### src/rtl/cordic_vec_ctrl.sv
// cordic_vec_ctrl
// Sequencing controller for iterative CORDIC vectoring. It drives one shared,
// external combinational ALU (ADD/SUB/NOP). Each micro-rotation uses three ALU
// cycles, in the order x, y, z. The block returns the scaled magnitude and the
// angle (Q3.13 radians).
//
// Optional feature: define CORDIC_QUAD_CORR_EN to add the PRE_X/PRE_Y
// pre-rotation. This gives the full +/-pi angle range.
//
// Ports
//   clk, rst        rising-edge clock, synchronous active-high reset
//   start           request, sampled only in IDLE
//   x_in, y_in      signed input vector, captured on the accepted start
//   busy            high whenever the FSM is not IDLE
//   done            one-cycle pulse, results valid
//   x_out/y_out/z_out  x/y/z registers, held until the next accepted start
//   alu_op          0=ADD 1=SUB 2=NOP
//   alu_a, alu_b    ALU operands (combinational from state and registers)
//   alu_result      combinational ALU result, registered in the same cycle
//
// Handshake: start is accepted on any rising edge where the FSM is IDLE and
// start=1. While busy (including the DONE cycle) start is ignored and is not
// queued. done is high for exactly the one cycle in which the results are
// final.

`ifndef WORD_WIDTH
`define WORD_WIDTH 16
`endif

module cordic_vec_ctrl #(
  parameter int WORD_WIDTH = `WORD_WIDTH,
  parameter int ITERATIONS = 12
) (
  input  logic                  clk,
  input  logic                  rst,
  input  logic                  start,
  input  logic [WORD_WIDTH-1:0] x_in,
  input  logic [WORD_WIDTH-1:0] y_in,
  output logic                  busy,
  output logic                  done,
  output logic [WORD_WIDTH-1:0] x_out,
  output logic [WORD_WIDTH-1:0] y_out,
  output logic [WORD_WIDTH-1:0] z_out,
  output logic [1:0]            alu_op,
  output logic [WORD_WIDTH-1:0] alu_a,
  output logic [WORD_WIDTH-1:0] alu_b,
  input  logic [WORD_WIDTH-1:0] alu_result
);

  localparam logic [2:0] S_IDLE  = 3'd0;
`ifdef CORDIC_QUAD_CORR_EN
  localparam logic [2:0] S_PRE_X = 3'd1;
  localparam logic [2:0] S_PRE_Y = 3'd2;
  localparam logic signed [WORD_WIDTH-1:0] PI_Q   = WORD_WIDTH'(25736);
  localparam logic signed [WORD_WIDTH-1:0] NEG_PI = -PI_Q;
`endif
  localparam logic [2:0] S_X_UPD = 3'd3;
  localparam logic [2:0] S_Y_UPD = 3'd4;
  localparam logic [2:0] S_Z_UPD = 3'd5;
  localparam logic [2:0] S_DONE  = 3'd6;

  localparam logic [1:0] OP_ADD = 2'd0;
  localparam logic [1:0] OP_SUB = 2'd1;
  localparam logic [1:0] OP_NOP = 2'd2;

  localparam logic [3:0] LAST_I = 4'(ITERATIONS - 1);

  logic [2:0]                   state;
  logic signed [WORD_WIDTH-1:0] x_r, y_r, z_r, x_tmp;
  logic [3:0]                   i_r;
  logic                         d_r;
  logic                         dir;
  logic signed [WORD_WIDTH-1:0] sx, sy;
`ifdef CORDIC_QUAD_CORR_EN
  logic                         x_neg;   // x_in < 0 at the accepted start
  logic                         y_pos;   // y_in >= 0 at the accepted start
`endif

  function automatic logic signed [WORD_WIDTH-1:0] atan_rom(input logic [3:0] idx);
    case (idx)
      4'd0:    return WORD_WIDTH'(6434);
      4'd1:    return WORD_WIDTH'(3798);
      4'd2:    return WORD_WIDTH'(2007);
      4'd3:    return WORD_WIDTH'(1019);
      4'd4:    return WORD_WIDTH'(511);
      4'd5:    return WORD_WIDTH'(256);
      4'd6:    return WORD_WIDTH'(128);
      4'd7:    return WORD_WIDTH'(64);
      4'd8:    return WORD_WIDTH'(32);
      4'd9:    return WORD_WIDTH'(16);
      4'd10:   return WORD_WIDTH'(8);
      4'd11:   return WORD_WIDTH'(4);
      4'd12:   return WORD_WIDTH'(2);
      4'd13:   return WORD_WIDTH'(1);
      default: return '0;
    endcase
  endfunction

  // The direction is decided from the live y in X_UPD. It is then held in d_r
  // so that Y_UPD and Z_UPD use the same decision after y has been rewritten.
  assign dir = (state == S_X_UPD) ? ~y_r[WORD_WIDTH-1] : d_r;
  assign sx  = x_r >>> i_r;
  assign sy  = y_r >>> i_r;

  assign busy  = (state != S_IDLE);
  assign done  = (state == S_DONE);
  assign x_out = x_r;
  assign y_out = y_r;
  assign z_out = z_r;

  always_comb begin
    alu_op = OP_NOP;
    alu_a  = '0;
    alu_b  = '0;
    case (state)
`ifdef CORDIC_QUAD_CORR_EN
      S_PRE_X: if (x_r[WORD_WIDTH-1]) begin
        alu_op = OP_SUB;
        alu_b  = x_r;
      end
      S_PRE_Y: if (x_neg) begin
        alu_op = OP_SUB;
        alu_b  = y_r;
      end
`endif
      S_X_UPD: begin
        alu_op = dir ? OP_ADD : OP_SUB;
        alu_a  = x_r;
        alu_b  = sy;
      end
      S_Y_UPD: begin
        alu_op = dir ? OP_SUB : OP_ADD;
        alu_a  = y_r;
        alu_b  = sx;
      end
      S_Z_UPD: begin
        alu_op = dir ? OP_ADD : OP_SUB;
        alu_a  = z_r;
        alu_b  = atan_rom(i_r);
      end
      default: ;
    endcase
  end

  always_ff @(posedge clk) begin
    if (rst) begin
      state <= S_IDLE;
      x_r   <= '0;
      y_r   <= '0;
      z_r   <= '0;
      x_tmp <= '0;
      i_r   <= '0;
      d_r   <= 1'b0;
`ifdef CORDIC_QUAD_CORR_EN
      x_neg <= 1'b0;
      y_pos <= 1'b0;
`endif
    end else begin
      case (state)
        S_IDLE: if (start) begin
          x_r <= x_in;
          y_r <= y_in;
          z_r <= '0;
          i_r <= '0;
`ifdef CORDIC_QUAD_CORR_EN
          x_neg <= x_in[WORD_WIDTH-1];
          y_pos <= ~y_in[WORD_WIDTH-1];
          state <= S_PRE_X;
`else
          state <= S_X_UPD;
`endif
        end
`ifdef CORDIC_QUAD_CORR_EN
        S_PRE_X: begin
          if (x_r[WORD_WIDTH-1]) x_r <= alu_result;
          state <= S_PRE_Y;
        end
        S_PRE_Y: begin
          // The quadrant decision uses the captured input signs, because x
          // has already been negated in PRE_X.
          if (x_neg) begin
            y_r <= alu_result;
            z_r <= y_pos ? PI_Q : NEG_PI;
          end
          state <= S_X_UPD;
        end
`endif
        S_X_UPD: begin
          // x must stay unchanged until Y_UPD has consumed the old x>>>i.
          x_tmp <= alu_result;
          d_r   <= dir;
          state <= S_Y_UPD;
        end
        S_Y_UPD: begin
          y_r   <= alu_result;
          x_r   <= x_tmp;
          state <= S_Z_UPD;
        end
        S_Z_UPD: begin
          z_r <= alu_result;
          if (i_r == LAST_I) begin
            state <= S_DONE;
          end else begin
            i_r   <= i_r + 4'd1;
            state <= S_X_UPD;
          end
        end
        S_DONE:  state <= S_IDLE;
        default: state <= S_IDLE;
      endcase
    end
  end

endmodule
### config.mk
export PLATFORM = ihp-sg13g2
export DESIGN_NAME = cordic_vec_ctrl
export DESIGN_NICKNAME = d
export VERILOG_FILES = /design/src/rtl/cordic_vec_ctrl.sv
export SDC_FILE = /design/constraint.sdc
export NUM_CORES = 1
export LEC_CHECK = 0
export ABC_AREA = 0
export BUFFER_PORTS_ARGS = -buffer_cell sg13g2_buf_2
export CAP_MARGIN = 20
export CORE_MARGIN = 25
export CORE_UTILIZATION = 52
export CTS_CLUSTER_SIZE = 7
export DETAILED_ROUTE_END_ITERATION = 8
export PLACE_DENSITY = 0.79
export SYNTH_ARGS = -nofsm -noshare
export SYNTH_HDL_FRONTEND = slang
export SYNTH_SLANG_ARGS = --single-unit
### constraint.sdc
create_clock -name clk -period 1.8 [get_ports clk]
set_input_delay 0.27 -clock clk [delete_from_list [all_inputs] [get_ports clk]]
set_output_delay 0.27 -clock clk [all_outputs]
set_load 0.01 [all_outputs]
### After elaboration in Yosys (flattened, before gate mapping)

Memory sizes are Yosys's and may differ from the RTL's. A register that Yosys moved wholly into a read port is not among the register bits.
Cells that the tools add are included.

* $add $sub $neg: 1
* equal/unequal tests: 7
* shift-type cells: 2
* multiplexer cells: 20
* bitwise gates (word level): 1
* reductions and logical operators: 8

Operators by type and width (count)
* case mux 16 bit (2 select lines): 3
* case mux 16 bit (3 select lines): 2
* two-way mux 16 bit: 3
* >>> shifter 16 x 4 -> 16 bit: 2
* two-way mux 4 bit: 4
* case mux 3 bit (4 select lines): 1
* == test 3 bit (second input constant): 3
* case mux 4 bit (2 select lines): 1
* two-way mux 3 bit: 2
* adder 4 x 1 -> 4 bit (second input constant): 1
* == test 4 bit (second input constant): 1
* inequality test 2 bit (second input constant): 2
* case mux 2 bit (2 select lines): 1
* AND reduction 2 bit: 2
* nonzero test 2 bit: 2
* == test 3 x 2 -> 1 bit (second input constant): 1
* logical NOT 3 bit: 1
* two-way mux 1 bit: 3
* AND reduction 3 bit: 1
* nonzero test 3 bit: 1
* OR reduction 2 bit: 1
* NOT 1 bit: 1

* bits in registers: 72
* memory bits (read-only): 208
* word-level logic and storage cells: 47
* memories: 1

Memories
* (name not given): words 16, width 13, read ports 1, clocked after memory_dff 1, wr ports 0, RTL line 80 `case (idx)`

### Longest topological paths before layout

Gate-level depths: netlist of run 1.

* depth after elaboration: 5
* gate-level depth with buffers: 10

### Worst setup path after synthesis of run 1

Ideal clock, no wire load.

* path type: register to output
* from: reg state[2]
* to: out alu_b[3]
* data arrival time: 1.208 ns
* required time: 1.530 ns
* path slack: 0.322 ns
* stages on the path, launching flop included: 10
* path buffers: 3
* path through: dfrbpq_1 -> buf_8 -> nor2b_1 -> buf_2 -> nand2_2 -> buf_4 -> mux4_1 -> mux2_1 -> a221oi_1 -> nand4_1

* cells in the longest elaborated chain, start to end: 2
* elaborated cells between the ends (all ways): 4

Ends and longest elaborated chain
* from (decl): RTL line 68 `logic [2:0] state;`
* from (signal assigned): RTL line 147 `state <= S_IDLE;`
* from (signal assigned): RTL line 170 `state <= S_X_UPD;`
* from (signal assigned): RTL line 192 `state <= S_Y_UPD;`
* == test 3 bit or == test 3 x 2 -> 1 bit (tied branches): RTL line 115 `case (state)`
* case mux 16 bit (3 select lines) *: RTL line 115
* to (decl): RTL line 46 `output logic [WORD_WIDTH-1:0] alu_b,`

Every way passes the cells marked *; elsewhere a longest branch is shown, timed or not.

### Worst setup path in the final report of run 1

* from: reg state[2]
* to: out alu_b[6]

Same word-level chain as after synthesis.

==> results of run 1 <==
==> worst max-delay path: stages (launching register included) <==
cell and delay (ns):
dfrbpq_2 0.19, buf_1 0.09, nand2b_1 0.07, buf_4 0.10, o21ai_1 0.13, buf_1 0.13, o21ai_1 0.08, buf_2 0.12
mux2_1 0.13, a22oi_1 0.11, nand3_1 0.10, buf_2 0.11
==> kinds of logic (layout without fill, tap and decap cells) <==
family	after synthesis	after routing	share of synthesized area [%]
buffers and inverters	96	307	7.25
AOI/OAI and AO/OA	189	189	18.4
other	1	85	0.0709
muxes	52	52	12.5
DFF	85	85	40.7
and+or+nand+nor	266	266	20.8
xor gates and xnor gates	2	2	0.283
==> per-layer routing <==
metal   wire [um]  track usage [%]
Metal2      14200             26.7
Metal5          5                0
Metal4       2430            0.503
Metal3      12300             15.9
==> power by group through the flow <==
stage / sequential, uW / clock (uW) / combinational (uW)
after floorplan: 2690 / 0 / 264
after global placement: 2700 / 0 / 421
after detailed placement: 2700 / 0 / 434
after CTS: 2680 / 1980 / 449
after global routing: 2690 / 2050 / 519
final: 2680 / 1950 / 475
==> cell usage in the layout, fill, tap and decap left out, drive strengths merged, types with 3 or more instances in the layout <==
cell type  count
buf          265
nand2        117
a21oi        101
tiehi         85
dfrbpq        85
nor2          79
a22oi         44
inv           42
mux2          35
o21ai         26
mux4          17
nand3         14
and2          12
nor3          12
a221oi         9
a21o           9
nor2b          8
nand2b         6
nand4          5
nand3b         4
and3           3
or2            3
==> what timing repair did <==
action	in CTS	in global routing
resized for setup	25	26
pin swaps	8	19
setup buffers	13	14
setup endpoints to repair	32	33
==> worst paths after layout <==
| check | from | end | slack, ns | cells past startpoint |
|---|---|---|---|---|
| setup / recovery | state[2] | alu_b[6] | -0.12 | 11 |
| hold / removal | alu_result[4] | x_tmp[4] | 0.17 | 3 |
| setup reg to reg | i_r[1] | register | 0.19 | 10 |
| hold reg to reg | x_tmp[3] | x_tmp[3] | 0.30 | 2 |
==> per-stage QoR <==
step	hold WS, ns	TNS (ns)	instances	area, um^2
finish	0.171	-0.643	986	13400
global route	0.162	-1.82	986	13400
CTS	0.155	-0.0305	972	13200
detailed placement	0.291	-0.00541	931	12100
global placement	0.281	0	931	12100
floorplan	0.278	0	775	10900
==> cell type report <==
type,instances,area [um^2]
fill,887,5620
multi-input combinational,509,5390
sequential,85,4170
timing repair buffer,248,2220
clock buffer,17,749
tie,85,617
inverter,31,176
clock inverter,11,59.9
==> summary.txt, run 1 <==
Place
  – DP HPWL: 22.7 mm
  – Buffers added on ports: 134
  – Pre-CTS setup slack: -0.00541 ns
  – GPL Wtd Cong: 0.562

STA
  – Final worst-path cycle share: 106%
  – RSZ-0062 raised after global routing: true
  – Max-fanout violation count: 1
  – Final Critical Period: 1.92 ns
  – Final Hold Fails: 0
  – Worst slew pin tran: 0.424 ns
  – PnR worst setup slack: -0.117 ns
  – Slew Limit Fails: 0
  – Setup Viol. Count Final: 13
  – Skew final: 0.00709 ns
  – Peak Freq: 0.522 GHz
  – Slew headroom: 83.1%

Global routing
  – GRT overflow: 0
  – Total global-route track usage: 10.5%
  – Antenna violations before repair: 0
  – Number of global-route vias before repair: 6,040
  – Global-route wire length before repair: 43.0 mm
  – Largest net degree at the start of global routing: 17

Cells and area
  – Layout cell share with drive strength beyond 1: 21.5%
  – Fin util: 70.4%
  – N_diodes: 0
  – Nets: 1,028
  – Syn-to-layout area delta: 30.7%

Synthesis
  – Prevailing post-synth register cell: dfrbpq_1
  – Syn avg cell area: 14.8 um^2
  – Cell taking the most area after synthesis: dfrbpq_1
  – Cells after synthesis: 691
  – Most common cell in the netlist: nand2_1
  – Yosys warnings: 1
  – Area contributors post-synth: dfrbpq_1 (41%), a21oi_1 (8.8%), nand2_1 (8.2%), mux4_1 (6.3%), mux2_1 (6.2%)
  – Share of Yosys cell area claimed by the top area cell type: 40.7%
  – Netlist Area Pre-Place: 10,200 um^2
  – Distinct cells, synth: 34
  – Seq cells post-synth: 85
  – Seq/Total Area, Yosys: 40.7%
  – Post-synth top cells: nand2_1 (115), a21oi_1 (99), dfrbpq_1 (85)

Clock network
  – Clk Latency, worst-skew pair: 0.29 ns
  – Bufs on Longest Clock Path: 2
  – Clock tree from TritonCTS: done
  – Clk slew on worst S/H paths: 0.03 ns
  – H-tree Lvls: 4
  – # clock sinks: 85
  – TritonCTS buffer count: 17
  – Root Buffer: buf_8
  – Hold Buf Count CTS: 0

Pwr
  – Tot Pwr: 5110 uW
  – Max rail drop VDD: 4.26 mV
  – Clock share of power: 38.2%
  – Comb pwr share: 9.3%
  – Seq pwr share: 52.5%
  – Sw Ratio: 18.4%
  – Pwr Density: 382 nW/um^2
  – P_sw: 941 uW
  – Internal power: 4170 uW
  – P_leak: 0.443 uW

Route
  – Drc violations: 0
  – Final wirelength: 28.9 mm
  – DRT iter0 DRCs: 580
  – Avg WL per Cell: 29.3 um
  – Final ANT Viol Nets: 0
  – Via density: 6.30
  – Vias: 6,209
  – First-pass DRT Iterations: 5

Die
  – Die height: 190 um
  – Ports: 135
  – Row cnt: 36
  – Die ar.: 36,200 um^2
  – Initial core utilization: 53.9%
  – Die width: 190 um
  – Tap cells: 0
  – Core Area: 19,000 um^2

Run status
  – Failing checks: fanout limit, setup timing
  – Status: complete, but fails checks

Setup path
  – Crit path kind: register to output pin
  – Worst setup EP type: output pin
  – Worst-path maximum fanout: 6
  – WP data required: 1.53 ns
  – Startpoint Class: register
  – WP data arrival: 1.65 ns

Min path
  – Hold Crit Class: primary input to register

Run
  – Max Cap Viol: 0
No activity file was read; power rests on OpenSTA's default activity.
==> inputs of run 2 (changes only) <==
==> constraint.sdc (replaced) <==
create_clock -name clk -period 1.8 [get_ports clk]
set_input_delay 0.18 -clock clk [delete_from_list [all_inputs] [get_ports clk]]
set_output_delay 0.18 -clock clk [all_outputs]
set_load 0.01 [all_outputs]
==> run 2 against run 1 <==
The run still ends with fanout limit, setup timing unresolved. Critical path depth shrank 2. Die area is the same. Sequential cell count is the same. First-iteration DRC count shrank 11%. Utilization shrank 0.78 points. Clock skew shrank 0.0028 ns. Cell count shrank 0.81%. Sequential power is essentially flat. Clock-buffer cell count is the same.
==> summary.txt, run 2 (synthesized netlist as in run 1, its figures left out) <==
Clock network
  – TritonCTS buffer count: 17 (unchanged)
  – Root Buffer: buf_8 (unchanged)
  – Hold Buf Count CTS: 0 (unchanged)
  – H-tree Lvls: 4 (unchanged)
  – Bufs on Longest Clock Path: 2 (unchanged)
  – # clock sinks: 85 (unchanged)
  – Clk slew on worst S/H paths: 0.03 ns (about the same)
  – Clk Latency, worst-skew pair: 0.30 ns (was 0.29 ns)
  – Clock tree from TritonCTS: done (unchanged)

Run status
  – Status: complete, but fails checks (unchanged)
  – Failing checks: fanout limit, setup timing (unchanged)

Min path
  – Hold path endpoint: x_tmp[0] (was x_tmp[4])
  – Hold_sp: alu_result[0] (was alu_result[4])
  – Hold Crit Class: primary input to register (unchanged)
  – Worst hold path depth: 3 (unchanged)

Die
  – Ports: 135 (unchanged)
  – Die height: 190 um (unchanged)
  – Initial core utilization: 53.9% (unchanged)
  – Tap cells: 0 (unchanged)
  – Die ar.: 36,200 um^2 (unchanged)
  – Row cnt: 36 (unchanged)
  – Die width: 190 um (unchanged)
  – Core Area: 19,000 um^2 (unchanged)

Route
  – Drc violations: 0 (unchanged)
  – Final wirelength: 29.4 mm (was 28.9 mm)
  – Final ANT Viol Nets: 0 (unchanged)
  – First-pass DRT Iterations: 4 (was 5)
  – Vias: 6,233 (was 6,209)
  – DRT iter0 DRCs: 515 (was 580)
  – Avg WL per Cell: 30.1 um (was 29.3 um)
  – Via density: 6.37 (was 6.30)

STA
  – Worst slew pin tran: 0.386 ns (was 0.424 ns)
  – Max-fanout violation count: 1 (unchanged)
  – Peak Freq: 0.553 GHz (was 0.522 GHz)
  – PnR worst setup slack: -0.00796 ns (was -0.117 ns)
  – Slew headroom: 84.6% (was 83.1%)
  – Setup Viol. Count Final: 1 (was 13)
  – Skew final: 0.00426 ns (was 0.00709 ns)
  – RSZ-0062 raised after global routing: true (unchanged)
  – Slew Limit Fails: 0 (unchanged)
  – Final Critical Period: 1.81 ns (was 1.92 ns)
  – Final Hold Fails: 0 (unchanged)
  – Final worst-path cycle share: 100% (was 106%)

Pwr
  – Max rail drop VDD: 6.80 mV (was 4.26 mV)
  – Tot Pwr: 5130 uW (was 5110 uW)
  – P_leak: 0.440 uW (was 0.443 uW)
  – Pwr Density: 387 nW/um^2 (was 382 nW/um^2)

Cells and area
  – Syn-to-layout area delta: 29.2% (was 30.7%)
  – Fin util: 69.6% (was 70.4%)
  – Nets: 1,020 (was 1,028)
  – Most frequent cells in the layout: buf_2 (147), nand2_1 (115), a21oi_1 (97), tiehi (85), buf_1 (84) (was buf_2 (152), nand2_1 (113), a21oi_1 (94), tiehi (85), buf_1 (84))
  – Layout cell share with drive strength beyond 1: 20.1% (was 21.5%)
  – N_diodes: 0 (unchanged)
  – Non-filler cells, final: 978 (was 986)
  – Commonest non-fill, non-tap cell in the layout: buf_2 (unchanged)

Global routing
  – Largest net degree at the start of global routing: 17 (unchanged)
  – Global-route wire length before repair: 44.4 mm (was 43.0 mm)
  – GRT overflow: 0 (unchanged)
  – Total global-route track usage: 10.8% (was 10.5%)
  – Number of global-route vias before repair: 6,128 (was 6,040)
  – Antenna violations before repair: 0 (unchanged)

Setup path
  – WP data arrival: 1.63 ns (was 1.65 ns)
  – Worst setup EP type: output pin (unchanged)
  – Worst-path maximum fanout: 6 (unchanged)
  – CP startpoint: state[2] (unchanged)
  – Worst R2R Path Depth: 10 (unchanged)
  – R2R Setup Slk: 0.27 ns (was 0.19 ns)
  – Startpoint Class: register (unchanged)
  – Crit path kind: register to output pin (unchanged)
  – WP data required: 1.62 ns (was 1.53 ns)
  – R2R Path Start: i_r[1] (unchanged)

Place
  – Buffers added on ports: 134 (unchanged)
  – DP HPWL: 23.3 mm (was 22.7 mm)
  – Dpl cells: 931 (unchanged)
  – GPL Wtd Cong: 0.564 (was 0.562)

Run
  – Max Cap Viol: 0 (unchanged)
-- run 2: report_power, final --
part | internal [uW] | switching, uW | total [uW]
sequential | 2620 | 63.8 | 2680
combinational | 198 | 274 | 472
clock | 1350 | 625 | 1970
total | 4170 | 963 | 5130
-- run 2: worst max-delay path by stage --
stage          slack [ns]  depth (start not counted)   endpoint
4_1_cts             0.007                          9  alu_a[14]
3_3_place_gp         0.26                          9   alu_b[4]
5_1_grt             -0.09                          8   alu_b[4]
2_1_floorplan        0.41                          9   alu_b[3]
3_5_place_dp         0.17                          9   alu_b[4]
6_report           -0.008                          9   alu_b[0]
-- run 2: metrics by stage --
stage / worst slack, ns / hold WS, ns / TNS, ns / area [um^2]
finish: -0.00796 / 0.0767 / -0.00796 / 13200
global route: -0.0921 / 0.0657 / -0.490 / 13200
CTS: 0.00665 / 0.0548 / 0 / 13000
detailed placement: 0.169 / 0.292 / 0 / 12100
global placement: 0.258 / 0.287 / 0 / 12100
floorplan: 0.412 / 0.278 / 0 / 10900
-- run 2: timing repair --
action                                  in CTS  in global routing
cloned                                       0                  0
setup buffers                                4                 15
endpoints found under the setup margin      26                 29
gates resized for setup                     18                 19
pin swaps                                    4                 11
-- run 2: area by class of cell --
cell class	instances	area, um^2
Fill cell	925	5770
Multi-Input combinational cell	509	5360
Sequential cell	85	4170
Timing Repair Buffer	240	2100
Clock buffer	17	749
Tie cell	85	617
Inverter	31	176
Clock inverter	11	59.9
-- run 2: worst max-delay path, cell delays in order, from the launching register on --
cell      delay, ns
dfrbpq_2       0.20
nor2b_2        0.14
nand2_2        0.11
buf_8          0.11
buf_1          0.07
mux4_1         0.16
mux4_1         0.20
a22oi_1        0.11
o21ai_1        0.12
buf_2          0.12
-- run 2: layer usage --
layer   part of all wire, %  global-route usage (%)  wire length, um  vias up
Metal4                  7.1                    1.13             2080        3
Metal2                   50                    27.1            14800     2912
Metal3                   43                    16.3            12500      347
Metal1                    -                       -                -     2971
Metal5                0.065                       0               19        -
==> inputs of run 3 (changes only) <==
- CTS_CLUSTER_SIZE: 7 -> 8
- GPL_TIMING_DRIVEN: not set -> 0
==> run 3 against run 2 <==
The flow still finishes with violations (fanout limit, setup timing). Sequential power hardly changed. Register-to-register slack worse by 0.11 ns. Design area is 6.1% higher. Sequential share of layout area is 1.8 points lower. Combinational power is 17% higher. Highest routed layer unchanged.
==> summary.txt, run 3 (synthesized netlist as in run 1, its figures left out) <==
STA
  – Slew Limit Fails: 0 (unchanged)
  – Skew final: 0.00980 ns (was 0.00426 ns)
  – Final worst-path cycle share: 109% (was 100%)
  – Final Hold Fails: 0 (unchanged)
  – Final Critical Period: 1.96 ns (was 1.81 ns)
  – Max-fanout violation count: 1 (unchanged)
  – Slew headroom: 87.1% (was 84.6%)
  – PnR worst setup slack: -0.157 ns (was -0.00796 ns)
  – Setup Viol. Count Final: 13 (was 1)
  – RSZ-0062 raised after global routing: true (unchanged)
  – Worst slew pin tran: 0.323 ns (was 0.386 ns)
  – Peak Freq: 0.511 GHz (was 0.553 GHz)

Pwr
  – Clock share of power: 38.0% (was 38.5%)
  – Seq pwr share: 51.5% (was 52.3%)
  – Sw Ratio: 19.3% (was 18.8%)
  – P_leak: 0.413 uW (was 0.440 uW)
  – Pwr Density: 371 nW/um^2 (was 387 nW/um^2)
  – Tot Pwr: 5210 uW (was 5130 uW)
  – Max rail drop VDD: 4.73 mV (was 6.80 mV)
  – Internal power: 4210 uW (was 4170 uW)
  – P_sw: 1000 uW (was 963 uW)
  – Comb pwr share: 10.6% (was 9.2%)

Min path
  – Hold_sp: alu_result[3] (was alu_result[0])
  – Hold path endpoint: x_tmp[3] (was x_tmp[0])
  – Hold Crit Class: primary input to register (unchanged)
  – Worst hold path depth: 3 (unchanged)

Place
  – GPL Wtd Cong: 0.555 (was 0.564)
  – DP Area: 12,400 um^2 (was 12,100 um^2)
  – Buffers added on ports: 132 (was 134)
  – DP HPWL: 25.2 mm (was 23.3 mm)

Setup path
  – Crit path kind: register to output pin (unchanged)
  – Startpoint Class: register (unchanged)
  – WP data required: 1.62 ns (about the same)
  – R2R Path Start: state[0] (was i_r[1])
  – R2R Setup Slk: 0.16 ns (was 0.27 ns)
  – CP startpoint: state[2] (unchanged)
  – Worst setup EP type: output pin (unchanged)
  – Worst-path maximum fanout: 8 (was 6)
  – Worst R2R Path Depth: 10 (unchanged)
  – WP data arrival: 1.78 ns (was 1.63 ns)

Clock network
  – Clock tree from TritonCTS: done (unchanged)
  – Root Buffer: buf_8 (unchanged)
  – Hold Buf Count CTS: 0 (unchanged)
  – Clk Latency, worst-skew pair: 0.30 ns (about the same)
  – # clock sinks: 85 (unchanged)
  – Bufs on Longest Clock Path: 2 (unchanged)
  – Clk slew on worst S/H paths: 0.03 ns (about the same)
  – H-tree Lvls: 4 (unchanged)
  – TritonCTS buffer count: 17 (unchanged)

Run status
  – Failing checks: fanout limit, setup timing (unchanged)
  – Status: complete, but fails checks (unchanged)

Cells and area
  – Commonest non-fill, non-tap cell in the layout: buf_2 (unchanged)
  – Nets: 1,073 (was 1,020)
  – Multi-input logic area: 5390 um^2 (was 5360 um^2)
  – N_diodes: 0 (unchanged)
  – Storage cell area: 4170 um^2 (unchanged)
  – Layout cell share with drive strength beyond 1: 22.7% (was 20.1%)
  – Syn-to-layout area delta: 37.1% (was 29.2%)
  – Most frequent cells in the layout: buf_2 (155), nand2_1 (114), buf_1 (107), a21oi_1 (95), tiehi (85) (was buf_2 (147), nand2_1 (115), a21oi_1 (97), tiehi (85), buf_1 (84))
  – Fill cells: 869 (was 925)
  – Design area: 14,000 um^2 (was 13,200 um^2)

Global routing
  – Total global-route track usage: 12.0% (was 10.8%)
  – Global-route wire length before repair: 48.1 mm (was 44.4 mm)
  – Number of global-route vias before repair: 6,253 (was 6,128)
  – Antenna violations before repair: 0 (unchanged)
  – GRT overflow: 0 (unchanged)
  – Largest net degree at the start of global routing: 17 (unchanged)

Die
  – Row cnt: 36 (unchanged)
  – Tap cells: 0 (unchanged)
  – Core Area: 19,000 um^2 (unchanged)
  – Die height: 190 um (unchanged)
  – Die ar.: 36,200 um^2 (unchanged)
  – Ports: 135 (unchanged)
  – Die width: 190 um (unchanged)
  – Initial core utilization: 53.9% (unchanged)

Run
  – Max Cap Viol: 0 (unchanged)

Route
  – Avg WL per Cell: 32.6 um (was 30.1 um)
  – Drc violations: 0 (unchanged)
  – First-pass DRT Iterations: 5 (was 4)
  – Vias: 6,616 (was 6,233)
  – Via density: 6.42 (was 6.37)
  – Final wirelength: 33.6 mm (was 29.4 mm)
  – Final ANT Viol Nets: 0 (unchanged)
  – DRT iter0 DRCs: 602 (was 515)
run 3: changes by cell type in the layout (fill, tap and decap cells not counted), moves of 4 or more:
cell,delta
buf_2,+8
buf_1,+23
buf_4,+4
buf_8,+16
run 3: final cells by class:
class | count | area share (%)
Inverter | 31 | 1.34
Sequential cell | 85 | 29.7
Clock inverter | 11 | 0.426
Tie cell | 85 | 4.39
Clock buffer | 17 | 5.34
Timing Repair Buffer | 235 | 16.3
Multi-Input combinational cell | 509 | 38.4
Buffer | 58 | 4.11
run 3: how the worst max path moves through the flow:
| stage | depth (start not counted) | to |
|---|---|---|
| final | 11 | alu_b[0] |
| after global routing | 11 | alu_b[3] |
| after CTS | 11 | alu_b[0] |
| after detailed placement | 10 | alu_b[3] |
| after global placement | 8 | alu_b[3] |
| after floorplan | 9 | alu_b[3] |
run 3: timing repair:
item,CTS,global route
setup endpoints to repair,52,36
setup buffers,32,24
gates resized for setup,75,23
pin swaps,21,21
run 3: worst max-delay path, cell delays in order, from the launching register on:
cell	delay (ns)
dfrbpq_2	0.19
buf_8	0.07
nor2b_2	0.09
buf_2	0.09
nand2_2	0.08
buf_8	0.09
buf_16	0.08
mux4_1	0.18
mux4_1	0.23
a22oi_1	0.10
o21ai_1	0.15
buf_2	0.12
run 3: metal layers:
| metal | GRT usage [%] | wire length (um) | up-vias | share of wire (%) |
|---|---|---|---|---|
| Metal1 | - | - | 3072 | - |
| Metal2 | 29.8 | 16000 | 3039 | 48 |
| Metal3 | 18.5 | 14100 | 489 | 42 |
| Metal4 | 1.18 | 3320 | 16 | 9.9 |
| Metal5 | 0 | 137 | - | 0.41 |
run 3: through the flow:
stage          cells  util (%)  hold WS [ns]  setup TNS [ns]  worst slack, ns
2_1_floorplan    775         -         0.278               0            0.412
3_3_place_gp     907      63.4         0.286               0           0.0809
3_5_place_dp     958      65.3         0.290           -6.13           -0.400
4_1_cts         1012      72.6        0.0543          -0.464          -0.0839
5_1_grt         1031      73.9        0.0358           -3.46           -0.299
6_report        1031      73.9        0.0693           -1.43           -0.157
run 3: power groups by stage:
stage               registers [uW]  clock network, uW  logic [uW]
global placement              2700                  0         443
detailed placement            2700                  0         473
global route                  2690               2080         592
floorplan                     2690                  0         264
CTS                           2680               1990         513
finish                        2680               1980         550
